## src/rtl/pix_dec_pkg.sv

```systemverilog
// Shared types and default palettes for the pixel palette decoder.
// Defaults are stored 8 bits wide; pal_default() rescales them to any output width.
package pix_dec_pkg;

   localparam logic [2:0] SEL_LOGO  = 3'b111;
   localparam logic [2:0] SEL_CUBES = 3'b110;

   typedef logic [7:0] pal_entry_t;

   localparam pal_entry_t PAL_LOGO  [4] = '{8'h00, 8'h64, 8'h64, 8'hFF};
   localparam pal_entry_t PAL_CUBES [4] = '{8'h00, 8'h32, 8'h32, 8'h96};

   // MSB-aligned default entry: wider outputs shift left, narrower outputs keep the top bits.
   function automatic logic [31:0] pal_default(input int sel, input int idx, input int out_w);
      logic [31:0] v;
      v = 32'd0;
      if (idx < 4) begin
         if (sel == int'(SEL_LOGO))
            v = 32'(PAL_LOGO[idx[1:0]]);
         else if (sel == int'(SEL_CUBES))
            v = 32'(PAL_CUBES[idx[1:0]]);
      end
      if (out_w >= 8)
         return v << (out_w - 8);
      return v >> (8 - out_w);
   endfunction

endpackage

```

## src/rtl/pix_palette_table.sv

```systemverilog
// Palette table: combinational read of (sel, idx); reloads defaults on reset.
// Latency: 0 cycles on read; writes (PALETTE_WR_EN) become visible the cycle after the strobe.
// Backpressure: none, one write per cycle is always accepted.
module pix_palette_table
   import pix_dec_pkg::*;
#(
   parameter int PIX_W = 2,
   parameter int OUT_W = 8,
   parameter int SEL_W = 3
) (
`ifdef PALETTE_WR_EN
   input  logic             clk,
   input  logic             rst,
   input  logic             wr_en,
   input  logic [SEL_W-1:0] wr_sel,
   input  logic [PIX_W-1:0] wr_idx,
   input  logic [OUT_W-1:0] wr_data,
`endif
   input  logic [SEL_W-1:0] rd_sel,
   input  logic [PIX_W-1:0] rd_idx,
   output logic [OUT_W-1:0] rd_data
);

   localparam int N_SEL = 2**SEL_W;
   localparam int N_IDX = 2**PIX_W;

`ifdef PALETTE_WR_EN
   logic [OUT_W-1:0] tbl_q [N_SEL][N_IDX];
   logic [OUT_W-1:0] tbl_d [N_SEL][N_IDX];

   always_comb begin
      tbl_d = tbl_q;
      if (wr_en)
         tbl_d[wr_sel][wr_idx] = wr_data;
   end

   always_ff @(posedge clk or posedge rst) begin
      if (rst) begin
         for (int s = 0; s < N_SEL; s++)
            for (int i = 0; i < N_IDX; i++)
               tbl_q[s][i] <= OUT_W'(pal_default(s, i, OUT_W));
      end else begin
         tbl_q <= tbl_d;
      end
   end

   // Reads see the registered table, so a same-cycle write does not affect the read.
   assign rd_data = tbl_q[rd_sel][rd_idx];
`else
   logic [OUT_W-1:0] rom [N_SEL][N_IDX];

   for (genvar s = 0; s < N_SEL; s++) begin : g_sel
      for (genvar i = 0; i < N_IDX; i++) begin : g_idx
         assign rom[s][i] = OUT_W'(pal_default(s, i, OUT_W));
      end
   end

   assign rd_data = rom[rd_sel][rd_idx];
`endif

endmodule

```

## src/rtl/pix_palette_decoder.sv

```systemverilog
// Streaming palette decoder with line-length check; PALETTE_WR_EN adds runtime palette writes.
// Latency: 1 cycle, sustains 1 pixel/clk when accept and drain coincide.
// Backpressure: in_ready = !out_valid || out_ready; output register holds while stalled.
module pix_palette_decoder
   import pix_dec_pkg::*;
#(
   parameter int PIX_W    = 2,
   parameter int OUT_W    = 8,
   parameter int SEL_W    = 3,
   parameter int LINE_LEN = 640,
   parameter int CNT_W    = 10
) (
   input  logic             clk,
   input  logic             rst,
`ifdef PALETTE_WR_EN
   input  logic             pal_wr_en,
   input  logic [SEL_W-1:0] pal_wr_sel,
   input  logic [PIX_W-1:0] pal_wr_idx,
   input  logic [OUT_W-1:0] pal_wr_data,
`endif
   input  logic             in_valid,
   output logic             in_ready,
   input  logic [PIX_W-1:0] in_pix,
   input  logic [SEL_W-1:0] in_sel,
   input  logic             in_last,
   output logic             out_valid,
   input  logic             out_ready,
   output logic [OUT_W-1:0] out_data,
   output logic             out_last,
   output logic [CNT_W-1:0] pix_cnt,
   output logic             err_len
);

   localparam logic [CNT_W-1:0] CNT_LAST = CNT_W'(LINE_LEN - 1);

   logic             out_valid_q, out_valid_d;
   logic [OUT_W-1:0] out_data_q,  out_data_d;
   logic             out_last_q,  out_last_d;
   logic [CNT_W-1:0] pix_cnt_q,   pix_cnt_d;
   logic             err_len_q,   err_len_d;
   logic [OUT_W-1:0] pal_rd_data;
   logic             accept;

   assign in_ready = !out_valid_q || out_ready;
   assign accept   = in_valid && in_ready;

   pix_palette_table #(
      .PIX_W (PIX_W),
      .OUT_W (OUT_W),
      .SEL_W (SEL_W)
   ) u_table (
`ifdef PALETTE_WR_EN
      .clk     (clk),
      .rst     (rst),
      .wr_en   (pal_wr_en),
      .wr_sel  (pal_wr_sel),
      .wr_idx  (pal_wr_idx),
      .wr_data (pal_wr_data),
`endif
      .rd_sel  (in_sel),
      .rd_idx  (in_pix),
      .rd_data (pal_rd_data)
   );

   always_comb begin
      out_valid_d = out_valid_q;
      out_data_d  = out_data_q;
      out_last_d  = out_last_q;
      pix_cnt_d   = pix_cnt_q;
      err_len_d   = err_len_q;

      if (accept) begin
         out_valid_d = 1'b1;
         out_data_d  = pal_rd_data;
         out_last_d  = in_last;
      end else if (out_ready) begin
         out_valid_d = 1'b0;
      end

      // A line ends either on in_last or on reaching LINE_LEN; any disagreement is a length error.
      if (accept) begin
         if (in_last) begin
            pix_cnt_d = '0;
            if (pix_cnt_q != CNT_LAST)
               err_len_d = 1'b1;
         end else if (pix_cnt_q == CNT_LAST) begin
            pix_cnt_d = '0;
            err_len_d = 1'b1;
         end else begin
            pix_cnt_d = pix_cnt_q + 1'b1;
         end
      end
   end

   always_ff @(posedge clk or posedge rst) begin
      if (rst) begin
         out_valid_q <= 1'b0;
         out_data_q  <= '0;
         out_last_q  <= 1'b0;
         pix_cnt_q   <= '0;
         err_len_q   <= 1'b0;
      end else begin
         out_valid_q <= out_valid_d;
         out_data_q  <= out_data_d;
         out_last_q  <= out_last_d;
         pix_cnt_q   <= pix_cnt_d;
         err_len_q   <= err_len_d;
      end
   end

   assign out_valid = out_valid_q;
   assign out_data  = out_data_q;
   assign out_last  = out_last_q;
   assign pix_cnt   = pix_cnt_q;
   assign err_len   = err_len_q;

endmodule

```

## config.mk

```make
export PLATFORM = asap7
export DESIGN_NAME = pix_palette_decoder
export DESIGN_NICKNAME = d
export VERILOG_FILES = /design/src/rtl/pix_dec_pkg.sv /design/src/rtl/pix_palette_table.sv /design/src/rtl/pix_palette_decoder.sv
export SDC_FILE = /design/constraint.sdc
export NUM_CORES = 1
export LEC_CHECK = 0
export ABC_AREA = 1
export BUFFER_PORTS_ARGS = -buffer_cell BUFx2_ASAP7_75t_R
export CAP_MARGIN = 20
export CORE_ASPECT_RATIO = 0.5
export CORE_MARGIN = 1
export CORE_UTILIZATION = 48
export CORNER = WC
export CTS_CLUSTER_DIAMETER = 15
export DETAILED_ROUTE_END_ITERATION = 12
export PLACE_DENSITY = 0.76
export SYNTH_ARGS = -nofsm -noshare
export SYNTH_HDL_FRONTEND = slang
export SYNTH_SLANG_ARGS = --single-unit
```

## constraint.sdc

```tcl
# times in ps, capacitances in fF
create_clock -name clk -period 350 [get_ports clk]
set_clock_uncertainty 5 [all_clocks]
set_input_delay 105 -clock clk [delete_from_list [all_inputs] [get_ports clk]]
set_output_delay 105 -clock clk [all_outputs]
set_load 2 [all_outputs]
```

==> Word-level counts from Yosys, hierarchy flattened <==
Memories as Yosys holds them, arrays and structs flattened.
Cells that the tools add are included.
{ "totals": {"ff_bits": 21, "word_cells": 32, "romBits": 256, "mem_count": 1, "input_bits": 10, "output_inout_bits": 22} }
{ "op_classes": {"reduce_logical": 6, "n_bitwise": 2, "add_sub_neg": 1, "n_eq_ne": 3, "n_mux": 12, "order_cmp": 2} }
{ "mem_list": {"columns": ["name", "depth", "word_bits", "rd", "rd_ports_with_merged_regs", "wr", "line", "source"], "rows": [
  ["(name not given)", 8, 32, 1, 0, 0, "pix_palette_table.sv:58", "assign rd_data = rom[rd_sel][rd_idx];"]
]} }
{ "ops": {"columns": ["op", "count"], "rows": [
  ["$mux 32", 2],
  ["$mux 10", 2],
  ["$bmux 8 s2", 1],
  ["$mux 8", 2],
  ["$add 10x1->10 const B", 1],
  ["$eq 10x10->1 const B", 1],
  ["$ne 10x10->1 const B", 1],
  ["$mux 1", 5],
  ["$ge 4x4->1 const B", 1],
  ["$not 3->4", 1],
  ["$reduce_bool 2->1", 2],
  ["$ge 3x3->1 const B", 1],
  ["$not 2->3", 1],
  ["$reduce_and 3->1", 1],
  ["$ne 2x1->1 const B", 1],
  ["$logic_and 1x1->1", 1],
  ["$logic_not 1->1", 1],
  ["$logic_or 1x1->1", 1]
]} }

==> Logic depth before layout (Yosys ltp) <==
Gate-level depths: netlist (run 1).
{ "logic_depth": {"ltp_word": 7, "ltp_mapped": 6, "ltp_nobuf": 6} }

==> Hierarchy <==
A second synthesis (run 1) with hierarchy kept.
{ "hier_totals": {"hier_cells": 145, "area_unflattened_um2": 18.356} }
{ "by_module_without_submodules": {"columns": ["mod", "seq_area_each_um2", "cells_per_inst", "area_per_inst_um2", "n_inst"], "rows": [
  ["pix_palette_decoder", 7.961, 124, 16.650, 1],
  ["pix_palette_table", 0.000, 21, 1.706, 1]
]} }

==> Worst setup path before layout (run 1) <==
Ideal clock, no wire load.
{ "synth_path": {"kind": "input to register", "start": "in out_ready", "end": "reg pix_cnt_q[6], in the netlist pix_cnt[6]", "cell_stages": 6, "setup_ps": 33.2, "required_time_ps": 311.8, "t_arrival_ps": 314.0, "path_buffers": 0, "slack_ps": -2.2, "path_cell_list": "OAI21x1 > INVx4 > NAND2x2 > NOR2x2 > AOI21x1 > AND2x4"} }
{ "synth_between": {"elab_chain_cells": 2} }
{ "synth_lines": {"columns": ["item", "line", "source"], "rows": [
  ["start: declaration", "pix_palette_decoder.sv:27", "input logic out_ready,"],
  ["$logic_or 1x1->1", "pix_palette_decoder.sv:44", "assign in_ready = !out_valid_q || out_ready;"],
  ["$logic_and 1x1->1", "pix_palette_decoder.sv:45", "assign accept = in_valid && in_ready;"],
  ["end signal: assignment", "pix_palette_decoder.sv:106", "pix_cnt_q <= pix_cnt_d;"],
  ["end: declaration", "pix_palette_decoder.sv:39", "logic [CNT_W-1:0] pix_cnt_q, pix_cnt_d;"]
]} }
Every way passes these cells.
A chain may end at the register's enable or synchronous reset.

==> Worst setup path in the final report (run 1) <==
{ "layout_path": {"start": "reg pix_cnt_q[0], in the netlist pix_cnt[0]", "end": "out pix_cnt[0]"} }
{ "layout_rtl": {"columns": ["item", "line", "source"], "rows": [
  ["end: declaration", "pix_palette_decoder.sv:30", "output logic [CNT_W-1:0] pix_cnt,"]
]} }
No word-level cell between the ends.

==> impl_metrics.ini, run 1 <==
[synth]
avgSynthCellArea_um2 = 0.134
synth_cell_types = 24
synth-seq-cells = 19
synth_seq_area_share_pct = 42.2
synth_area_um2 = 17.1
yosys_warnings = 1
netlist_instances = 127

[sta]
setup_tns_ps = -38.8
drv_slew = 0
max-slew-margin-rel_pct = 59.8
rsz0062_at_grt = true
fin_crit_ps = 360
max_freq_mhz = 2780
tightest_slew_ps = 129
setup-violations-final = 7
setup_ws_ps = -10.0
hold_viol = 0
period_share_pct = 103
holdWs_ps = 56.1

[cells_and_area]
layout.cells.non_filler = 257
synthToLayoutAreaGrowth_pct = 50.6
final_nets = 238
diodes = 0
fillers = 177
layout_common_cells = 61 x BUFx2, 19 x DFFASRHQNx1, 19 x TIEHIx1
final_common_cell = BUFx2
drive_above_1_share_pct = 47.6

[drt]
wirelength_um = 356
drt-vias-per-instance = 5.72
wire_per_inst_um = 1.39
drt_iter0_markers = 25
first_pass_iters = 3
drc = 0
ant_nets = 0
routed-via-count = 1470

[worst_setup_path]
crit_arrival_ps = 250
critPathLaunchType = flop
critPathRequiredTime_ps = 240
crit_type = flop to output port
critPathCaptureType = output port
path_max_fanout = 3

[placed_design]
place_inst = 221
dp_hpwl_um = 254
gp_congestion = 0.570
port_buffers = 31

[clock_tree]
clk_pin_slew_ps = 49
cts.sinks = 19
cts_buffers = 3
cts_tree = built
cts_buffer_depth = 2
htree_levels = 1
clock_latency_ps = 67
root_buffer = BUFx2

[floorplan]
die_h_um = 6.22
coreArea_um2 = 33.9
die_x_um = 10.4
die_area_um2 = 64.8
io_pins = 32
start_util_pct = 50.3
placement_rows = 15

[power]
p_per_area_mw_per_mm2 = 4220
leakage_nw = 322
ir_drop_mv = 2.02

[flow_run]
drv_cap = 0

[run_status]
status = finished with violations
violations = negative setup slack

[global_route]
grt-ovfl-total = 0
grt_pass1_wl_um = 577
grtUsageTotal_pct = 6.97
grt_max_degree = 20
grt_pass1_vias = 1365

[worst_hold_path]
hold_path.class = input pin to flop
## final cells by class
cell class | instances | area (um^2) | share of cell area [%]
clock buffer | 4 | 0.292 | 1.14
inverter | 28 | 1.49 | 5.79
multi-input combinational | 76 | 8.28 | 32.2
sequential | 19 | 7.20 | 28.0
tap | 30 | 0.875 | 3.41
tie | 19 | 0.831 | 3.23
timing repair buffer | 81 | 6.72 | 26.2
## logic make-up after synthesis
family / synth area share [%]
other cells: 0.256
simple gates: 29.7
flops: 42.2
compound gates: 18.5
buf+inv: 9.32
## worst max-delay path, cell delays in order, from the launching register on
cell and delay, ps:
DFFASRHQNx1 103, BUFx3 40, INVx3 15, BUFx6f 25
## cell usage after synthesis, drive strengths merged
master     instances  area (um^2)
INV               28         1.30
DFFASRHQN         19         7.20
NOR2              17         1.55
NAND2             13         1.25
OAI21             11         1.28
AO21               9        0.787
AOI21              7        0.816
AND2               5        0.496
AND3               5        0.437
NAND3              4        0.773
BUF                3        0.292
NOR3               2        0.452
AO22               1        0.131
OAI22              1        0.146
OR4                1        0.102
TIEHI              1       0.0437
## state kept, by name, summed over array words and instances (netlist names)
name / cells
pix_cnt: 10
out_data: 6
err_len: 1
out_last: 1
out_valid: 1
## routing by layer
metal / part of all wire (%) / track usage, % / wire length [um]
M5: 5.1 / 2.53 / 18
M6: 0 / 0 / 0
M3: 50 / 14.5 / 178
M2: 37 / 14.6 / 130
M7: 0 / 0 / 0
M4: 7.9 / 2.49 / 28
## through the flow
stage	utilization [%]	cell area (um^2)	power (mW)	setup slack, ps
floorplan	-	17.8	0.0615	1.00
global placement	65.1	22.1	0.0720	-23.3
detailed placement	65.1	22.1	0.0722	-27.9
CTS	71.9	24.4	0.103	-13.0
global route	75.8	25.7	0.112	-19.3
finish	75.8	25.7	0.108	-10.0
## power by group
part | internal (mW) | switching, mW
clock | 0.00907 | 0.0150
combinational | 0.0224 | 0.0214
sequential | 0.0381 | 0.00216
## timing repair
action                     in CTS  in global routing
setup endpoints to repair      13                 20
hold buffers                    0                  0
cloned                          0                  0
pin swaps                       2                  5
gates resized for setup        24                 16
setup buffers                  19                 13
## path summary, 6_finish.rpt
check | from | to | slack [ps] | depth (start not counted)
min in group asynchronous | rst | pix_cnt[8]$_DFFE_PP0P_ | 77 | 3
hold reg to reg | err_len$_DFFE_PP0P_ | err_len$_DFFE_PP0P_ | 75 | 1
setup / recovery | pix_cnt[0]$_DFFE_PP0P_ | pix_cnt[0] | -10 | 3
setup reg to reg | out_valid$_DFFE_PP0P_ | pix_cnt[1]$_DFFE_PP0P_ | -0.05 | 7
hold / removal | in_valid | out_valid$_DFFE_PP0P_ | 56 | 2
max in group asynchronous | rst | pix_cnt[0]$_DFFE_PP0P_ | 226 | 3
Note: power is estimated with default switching activity, not from simulation.
==> inputs of run 2 (changes only) <==
--- a/config.mk
+++ b/config.mk
@@ -5,16 +5,14 @@
 export SDC_FILE = /design/constraint.sdc
 export NUM_CORES = 1
 export LEC_CHECK = 0
-export ABC_AREA = 1
 export BUFFER_PORTS_ARGS = -buffer_cell BUFx2_ASAP7_75t_R
 export CAP_MARGIN = 20
-export CORE_ASPECT_RATIO = 0.5
 export CORE_MARGIN = 1
-export CORE_UTILIZATION = 48
+export CORE_UTILIZATION = 47
 export CORNER = WC
 export CTS_CLUSTER_DIAMETER = 15
 export DETAILED_ROUTE_END_ITERATION = 12
-export PLACE_DENSITY = 0.76
+export PLACE_DENSITY = 0.77
 export SYNTH_ARGS = -nofsm -noshare
 export SYNTH_HDL_FRONTEND = slang
 export SYNTH_SLANG_ARGS = --single-unit
==> run 2 against run 1 <==
  * Count of clock-buffer cells in the layout unchanged
  * Flip-flop and latch count unchanged
  * Non-clock buffer count down 17
  * The flow still finishes with violations (negative setup slack)
  * Critical endpoint is now pix_cnt[9]$_DFFE_PP0P_
  * Critical path depth up 1
  * Sequential share of layout area up 4.6 points
  * Core utilization down 0.93 points
  * Design area down 14%
  * Setup slack worse by 14 ps
  * Largest cell class is now registers
  * Routed wire length down 12%
==> impl_metrics.ini, run 2 <==
[run_status]
status = finished with violations
violations = negative setup slack

[sta]
rsz0062_at_grt = true
setup-violations-final = 13
max_freq_mhz = 2670
fin_crit_ps = 374
tightest_slew_ps = 127
period_share_pct = 107
setup_ws_ps = -24.0
max-slew-margin-rel_pct = 60.4
setup_tns_ps = -122
hold_viol = 0
drv_slew = 0
holdWs_ps = 59.3

[clock_tree]
clock_latency_ps = 67
clk_pin_slew_ps = 51
cts.sinks = 19
root_buffer = BUFx2
cts_buffer_depth = 2
htree_levels = 1
cts_buffers = 3
cts_tree = built
ctsHoldBuffers = 0

[cells_and_area]
drive_above_1_share_pct = 48.7
final_nets = 198
fillers = 138
final_common_cell = BUFx2
layout.cells.non_filler = 227
layout_common_cells = 44 x BUFx2, 19 x DFFASRHQNx1, 19 x TIEHIx1
regArea_um2 = 7.20
finalCoreUtilization_pct = 74.9
largest_register_ffs = 10
synthToLayoutAreaGrowth_pct = 53.5
design_area_um2 = 22.0
multi_input_area_um2 = 5.74
diodes = 0

[placed_design]
pre_cts_ws_ps = -12.2
dp_hpwl_um = 226
postPlaceCellArea_um2 = 19.2
gp_congestion = 0.485
place_inst = 202
port_buffers = 31

[worst_setup_path]
critPathRequiredTime_ps = 386
path_max_fanout = 4
crit_arrival_ps = 410
crit_type = flop to flop
critPathCaptureType = flop
critPathLaunchType = flop

[synth]
yosys-top-cells-area = DFFASRHQNx1 50%, INVx1 7.0%, AO21x1 5.5%, AND3x1 4.3%, NAND2x1 4.3%
synth_common_cells = 23 x INVx1, 19 x DFFASRHQNx1, 9 x AO21x1, 7 x AND3x1, 7 x NAND2x1
synth_area_um2 = 14.4
synth_top_area_cell = DFFASRHQNx1
synthMostInstantiatedCell = INVx1
synth_cell_types = 21
netlist.area_leader.share_pct = 50.2
yosys_warnings = 1
synth-async-reset-ratio_pct = 100
avgSynthCellArea_um2 = 0.135
synth-seq-cells = 19
synth_seq_area_share_pct = 50.2
synth_top_flop_cell = DFFASRHQNx1
netlist_instances = 106

[floorplan]
placement_rows = 20
die_x_um = 7.53
die_h_um = 7.53
start_util_pct = 48.8
die_area_um2 = 56.7
coreArea_um2 = 29.5
io_pins = 32

[drt]
drt_iter0_markers = 43
wire_per_inst_um = 1.39
drc = 0
first_pass_iters = 3
ant_nets = 0
routed-via-count = 1244
drt-vias-per-instance = 5.48
wirelength_um = 315

[global_route]
grtUsageTotal_pct = 6.77
grt_pass1_wl_um = 505
grt_pass1_vias = 1179
grt_max_degree = 20
grt-ovfl-total = 0

[power]
total_power_mw = 0.0999
leakage_nw = 288
ir_drop_mv = 2.81
p_per_area_mw_per_mm2 = 4530

[worst_hold_path]
hold_path.class = input pin to flop

[flow_run]
drv_cap = 0
run 2: cell count changes in the layout (fill, tap and decap cells not counted), moves of 4 or more:
cell / change
OAI21x1: -7
NOR2x1: -13
NAND2x1: -4
BUFx2: -17
AOI21x1: -7
OR3x1: +5
run 2: logic make-up (layout without fill, tap and decap cells):
group / count (synthesis) / in the layout / synth area share [%]
compound gates: 18 / 18 / 12.7
xor+xnor: 3 / 3 / 3.35
fa+ha+maj: 1 / 1 / 0.914
buf+inv: 28 / 91 / 9.54
flops: 19 / 19 / 50.2
other cells: 1 / 19 / 0.305
simple gates: 36 / 36 / 23.0
run 2: layer usage:
| metal | GRT usage, % | wire length, um |
|---|---|---|
| M2 | 13.5 | 104 |
| M3 | 15.0 | 164 |
| M4 | 2.23 | 28 |
| M5 | 2.28 | 17 |
| M6 | 0 | 0 |
| M7 | 0 | 0 |
run 2: worst paths after layout:
path                                          from                       to  slack (ps)  cells after the start
min in group asynchronous                      rst    out_valid$_DFFE_PP0P_          73                      3
setup reg to reg            pix_cnt[1]$_DFFE_PP0P_   pix_cnt[9]$_DFFE_PP0P_         -24                      4
max in group asynchronous                      rst     out_last$_DFFE_PP0P_         225                      3
setup / recovery            pix_cnt[1]$_DFFE_PP0P_   pix_cnt[9]$_DFFE_PP0P_         -24                      4
hold / removal                           in_sel[0]  out_data[3]$_DFFE_PP0P_          59                      2
hold reg to reg            out_data[6]$_DFFE_PP0P_  out_data[6]$_DFFE_PP0P_          97                      2
run 2: cell type report:
type / instances / area share, %
clock buffers: 4 / 1.92
inverters: 23 / 5.22
multi-input cells: 58 / 26.1
flip-flops and latches: 19 / 32.7
well taps: 40 / 5.29
tie cells: 19 / 3.77
repair buffers: 64 / 25.1
run 2: timing repair:
item / CTS / global route
setup endpoints to repair: 14 / 19
pin swaps: 4 / 3
resized for setup: 32 / 6
setup buffers: 16 / 5
run 2: worst max-delay path: stages, from the launching register on:
cell	delay, ps
DFFASRHQNx1	106
OR4x1	72
OR5x1	86
XNOR2x2	50
AND2x2	28
run 2: power breakdown:
group,switching [mW],internal [mW]
logic,0.0153,0.0155
clock network,0.0151,0.0163
registers,0.00127,0.0361
==> inputs of run 3 (changes only) <==
--- a/config.mk
+++ b/config.mk
@@ -12,7 +12,7 @@
 export CORNER = WC
 export CTS_CLUSTER_DIAMETER = 15
 export DETAILED_ROUTE_END_ITERATION = 12
-export PLACE_DENSITY = 0.77
+export PLACE_DENSITY = 0.8
 export SYNTH_ARGS = -nofsm -noshare
 export SYNTH_HDL_FRONTEND = slang
 export SYNTH_SLANG_ARGS = --single-unit
==> run 3 against run 2 <==
  * The flow still finishes with violations (negative setup slack)
  * Global-route usage decreased by 0.090 points
  * Via count unchanged
  * Count of clock-buffer cells in the layout stayed put
  * Clock power is essentially flat
  * Highest routed layer unchanged
  * Core utilization rose by 0.59 points
  * Design area grew 0.79%
  * Non-clock buffer count up 1
  * Critical path depth stayed put
  * Critical endpoint unchanged
  * Setup slack improved by 3.7 ps
  * Sequential share of layout area fell by 0.26 points
  * Routed wire length decreased by 0.32%
  * Worst hold slack lost 1.1 ps
==> impl_metrics.ini, run 3 (same netlist as run 2, synthesis figures left out) <==
[global_route]
grt_max_degree = 20
grt-ovfl-total = 0
grt_pass1_wl_um = 502
grtUsageTotal_pct = 6.69
grt_pass1_vias = 1177

[cells_and_area]
layout.cells.non_filler = 228
final_nets = 199
final_common_cell = BUFx2
finalCoreUtilization_pct = 75.4
drive_above_1_share_pct = 48.9
largest_register_ffs = 10
layout_common_cells = 43 x BUFx2, 19 x DFFASRHQNx1, 19 x TIEHIx1
diodes = 0
design_area_um2 = 22.2
synthToLayoutAreaGrowth_pct = 54.7

[power]
ir_drop_mv = 3.24
combinationalPowerShare_pct = 30.8
pwr-share-clk_pct = 31.7
total_power_mw = 0.0997
power_frac_seq_pct = 37.5
power.switching_mw = 0.0320
p_int_mw = 0.0674
swShare_pct = 32.1
p_per_area_mw_per_mm2 = 4490
leakage_nw = 292

[sta]
fin_crit_ps = 370
rsz0062_at_grt = true
drv_slew = 0
tightest_slew_ps = 125
setup_ws_ps = -20.2
hold_viol = 0
setup-violations-final = 14
max_freq_mhz = 2700
period_share_pct = 106
max-slew-margin-rel_pct = 61.1

[worst_setup_path]
critPathCaptureType = flop
ff2ff_setup_slack_ps = -20
critPathLaunchType = flop
path_max_fanout = 4
critPathRequiredTime_ps = 388
crit_arrival_ps = 408
r2r-start = pix_cnt[0]$_DFFE_PP0P_
crit_type = flop to flop
reg2regPathDepth = 4
timing.rr.end = pix_cnt[9]$_DFFE_PP0P_

[drt]
wl_m4_um = 24
drt_iter0_markers = 20
first_pass_iters = 3
wirelength_um = 314
wire_per_inst_um = 1.38
routed-via-count = 1244
highest_layer = M5
wl_m2_um = 108
drc = 0
drt-vias-per-instance = 5.46
ant_nets = 0
route.m3.wl_um = 161

[floorplan]
die_h_um = 7.53
die_area_um2 = 56.7
start_util_pct = 48.8
placement_rows = 20
coreArea_um2 = 29.5
die_x_um = 7.53
io_pins = 32

[worst_hold_path]
hold_path.class = input pin to flop
min_from = in_sel[0]
hold_path_depth = 2
min_to = out_data[3]$_DFFE_PP0P_

[placed_design]
postPlaceCellArea_um2 = 19.3
pre_cts_ws_ps = -14.9
place_inst = 204
dp_hpwl_um = 229
port_buffers = 31
gp_congestion = 0.488

[run_status]
violations = negative setup slack
status = finished with violations

[clock_tree]
ctsHoldBuffers = 0
cts_tree = built
root_buffer = BUFx2
cts.sinks = 19
clk_pin_slew_ps = 51
clock_latency_ps = 68
htree_levels = 1
cts_buffer_depth = 2
cts_buffers = 3

[flow_run]
drv_cap = 0
-- run 3: changes by cell type in the layout (fill, tap and decap cells not counted), sizes merged --
cell / previous run / this run
BUF: 68 / 69
-- run 3: timing repair --
item,in CTS,in global routing
gates resized for setup,35,7
setup buffers,13,7
setup endpoints to repair,15,19
pin swaps,4,5
-- run 3: worst max path at each step --
stage,from,end,cells after the start
after CTS,out_valid$_DFFE_PP0P_,in_ready,2
final,pix_cnt[0]$_DFFE_PP0P_,pix_cnt[9]$_DFFE_PP0P_,4
after floorplan,pix_cnt[0]$_DFFE_PP0P_,pix_cnt[9]$_DFFE_PP0P_,4
after global placement,pix_cnt[0]$_DFFE_PP0P_,pix_cnt[9]$_DFFE_PP0P_,4
after detailed placement,pix_cnt[2]$_DFFE_PP0P_,pix_cnt[9]$_DFFE_PP0P_,4
after global routing,pix_cnt[0]$_DFFE_PP0P_,pix_cnt[0],3
-- run 3: final cells by class --
type	count	area, um^2
clock buffer	4	0.423
fill	144	7.23
inverter	23	1.17
multi-input combinational	58	5.74
sequential	19	7.20
tap	40	1.17
tie	19	0.831
timing repair buffer	65	5.69
-- run 3: power by group through the flow --
stage	registers (mW)	logic [mW]	clock network [mW]
2_1_floorplan	0.0394	0.0137	0
3_5_place_dp	0.0386	0.0242	0
4_1_cts	0.0375	0.0292	0.0319
5_1_grt	0.0375	0.0319	0.0334
6_report	0.0374	0.0307	0.0316
3_3_place_gp	0.0385	0.0238	0
-- run 3: worst max-delay path: stages (launching register included) --
cell	delay (ps)
DFFASRHQNx1	109
OR4x1	73
OR5x1	83
XNOR2x2	48
AND2x2	28
-- run 3: stage by stage --
step | hold WS (ps) | setup TNS, ps
5_1_grt | 55.5 | -252
3_5_place_dp | 99.6 | -25.6
2_1_floorplan | 99.7 | -51.2
6_report | 58.2 | -126
4_1_cts | 57.4 | -121
3_3_place_gp | 97.1 | -14.8
-- run 3: metal layers --
layer	global-route usage, %	vias up
M7	0	-
M6	0	0
M5	2.64	0
M4	2.16	29
M3	14.3	81
M2	13.6	648
M1	-	486
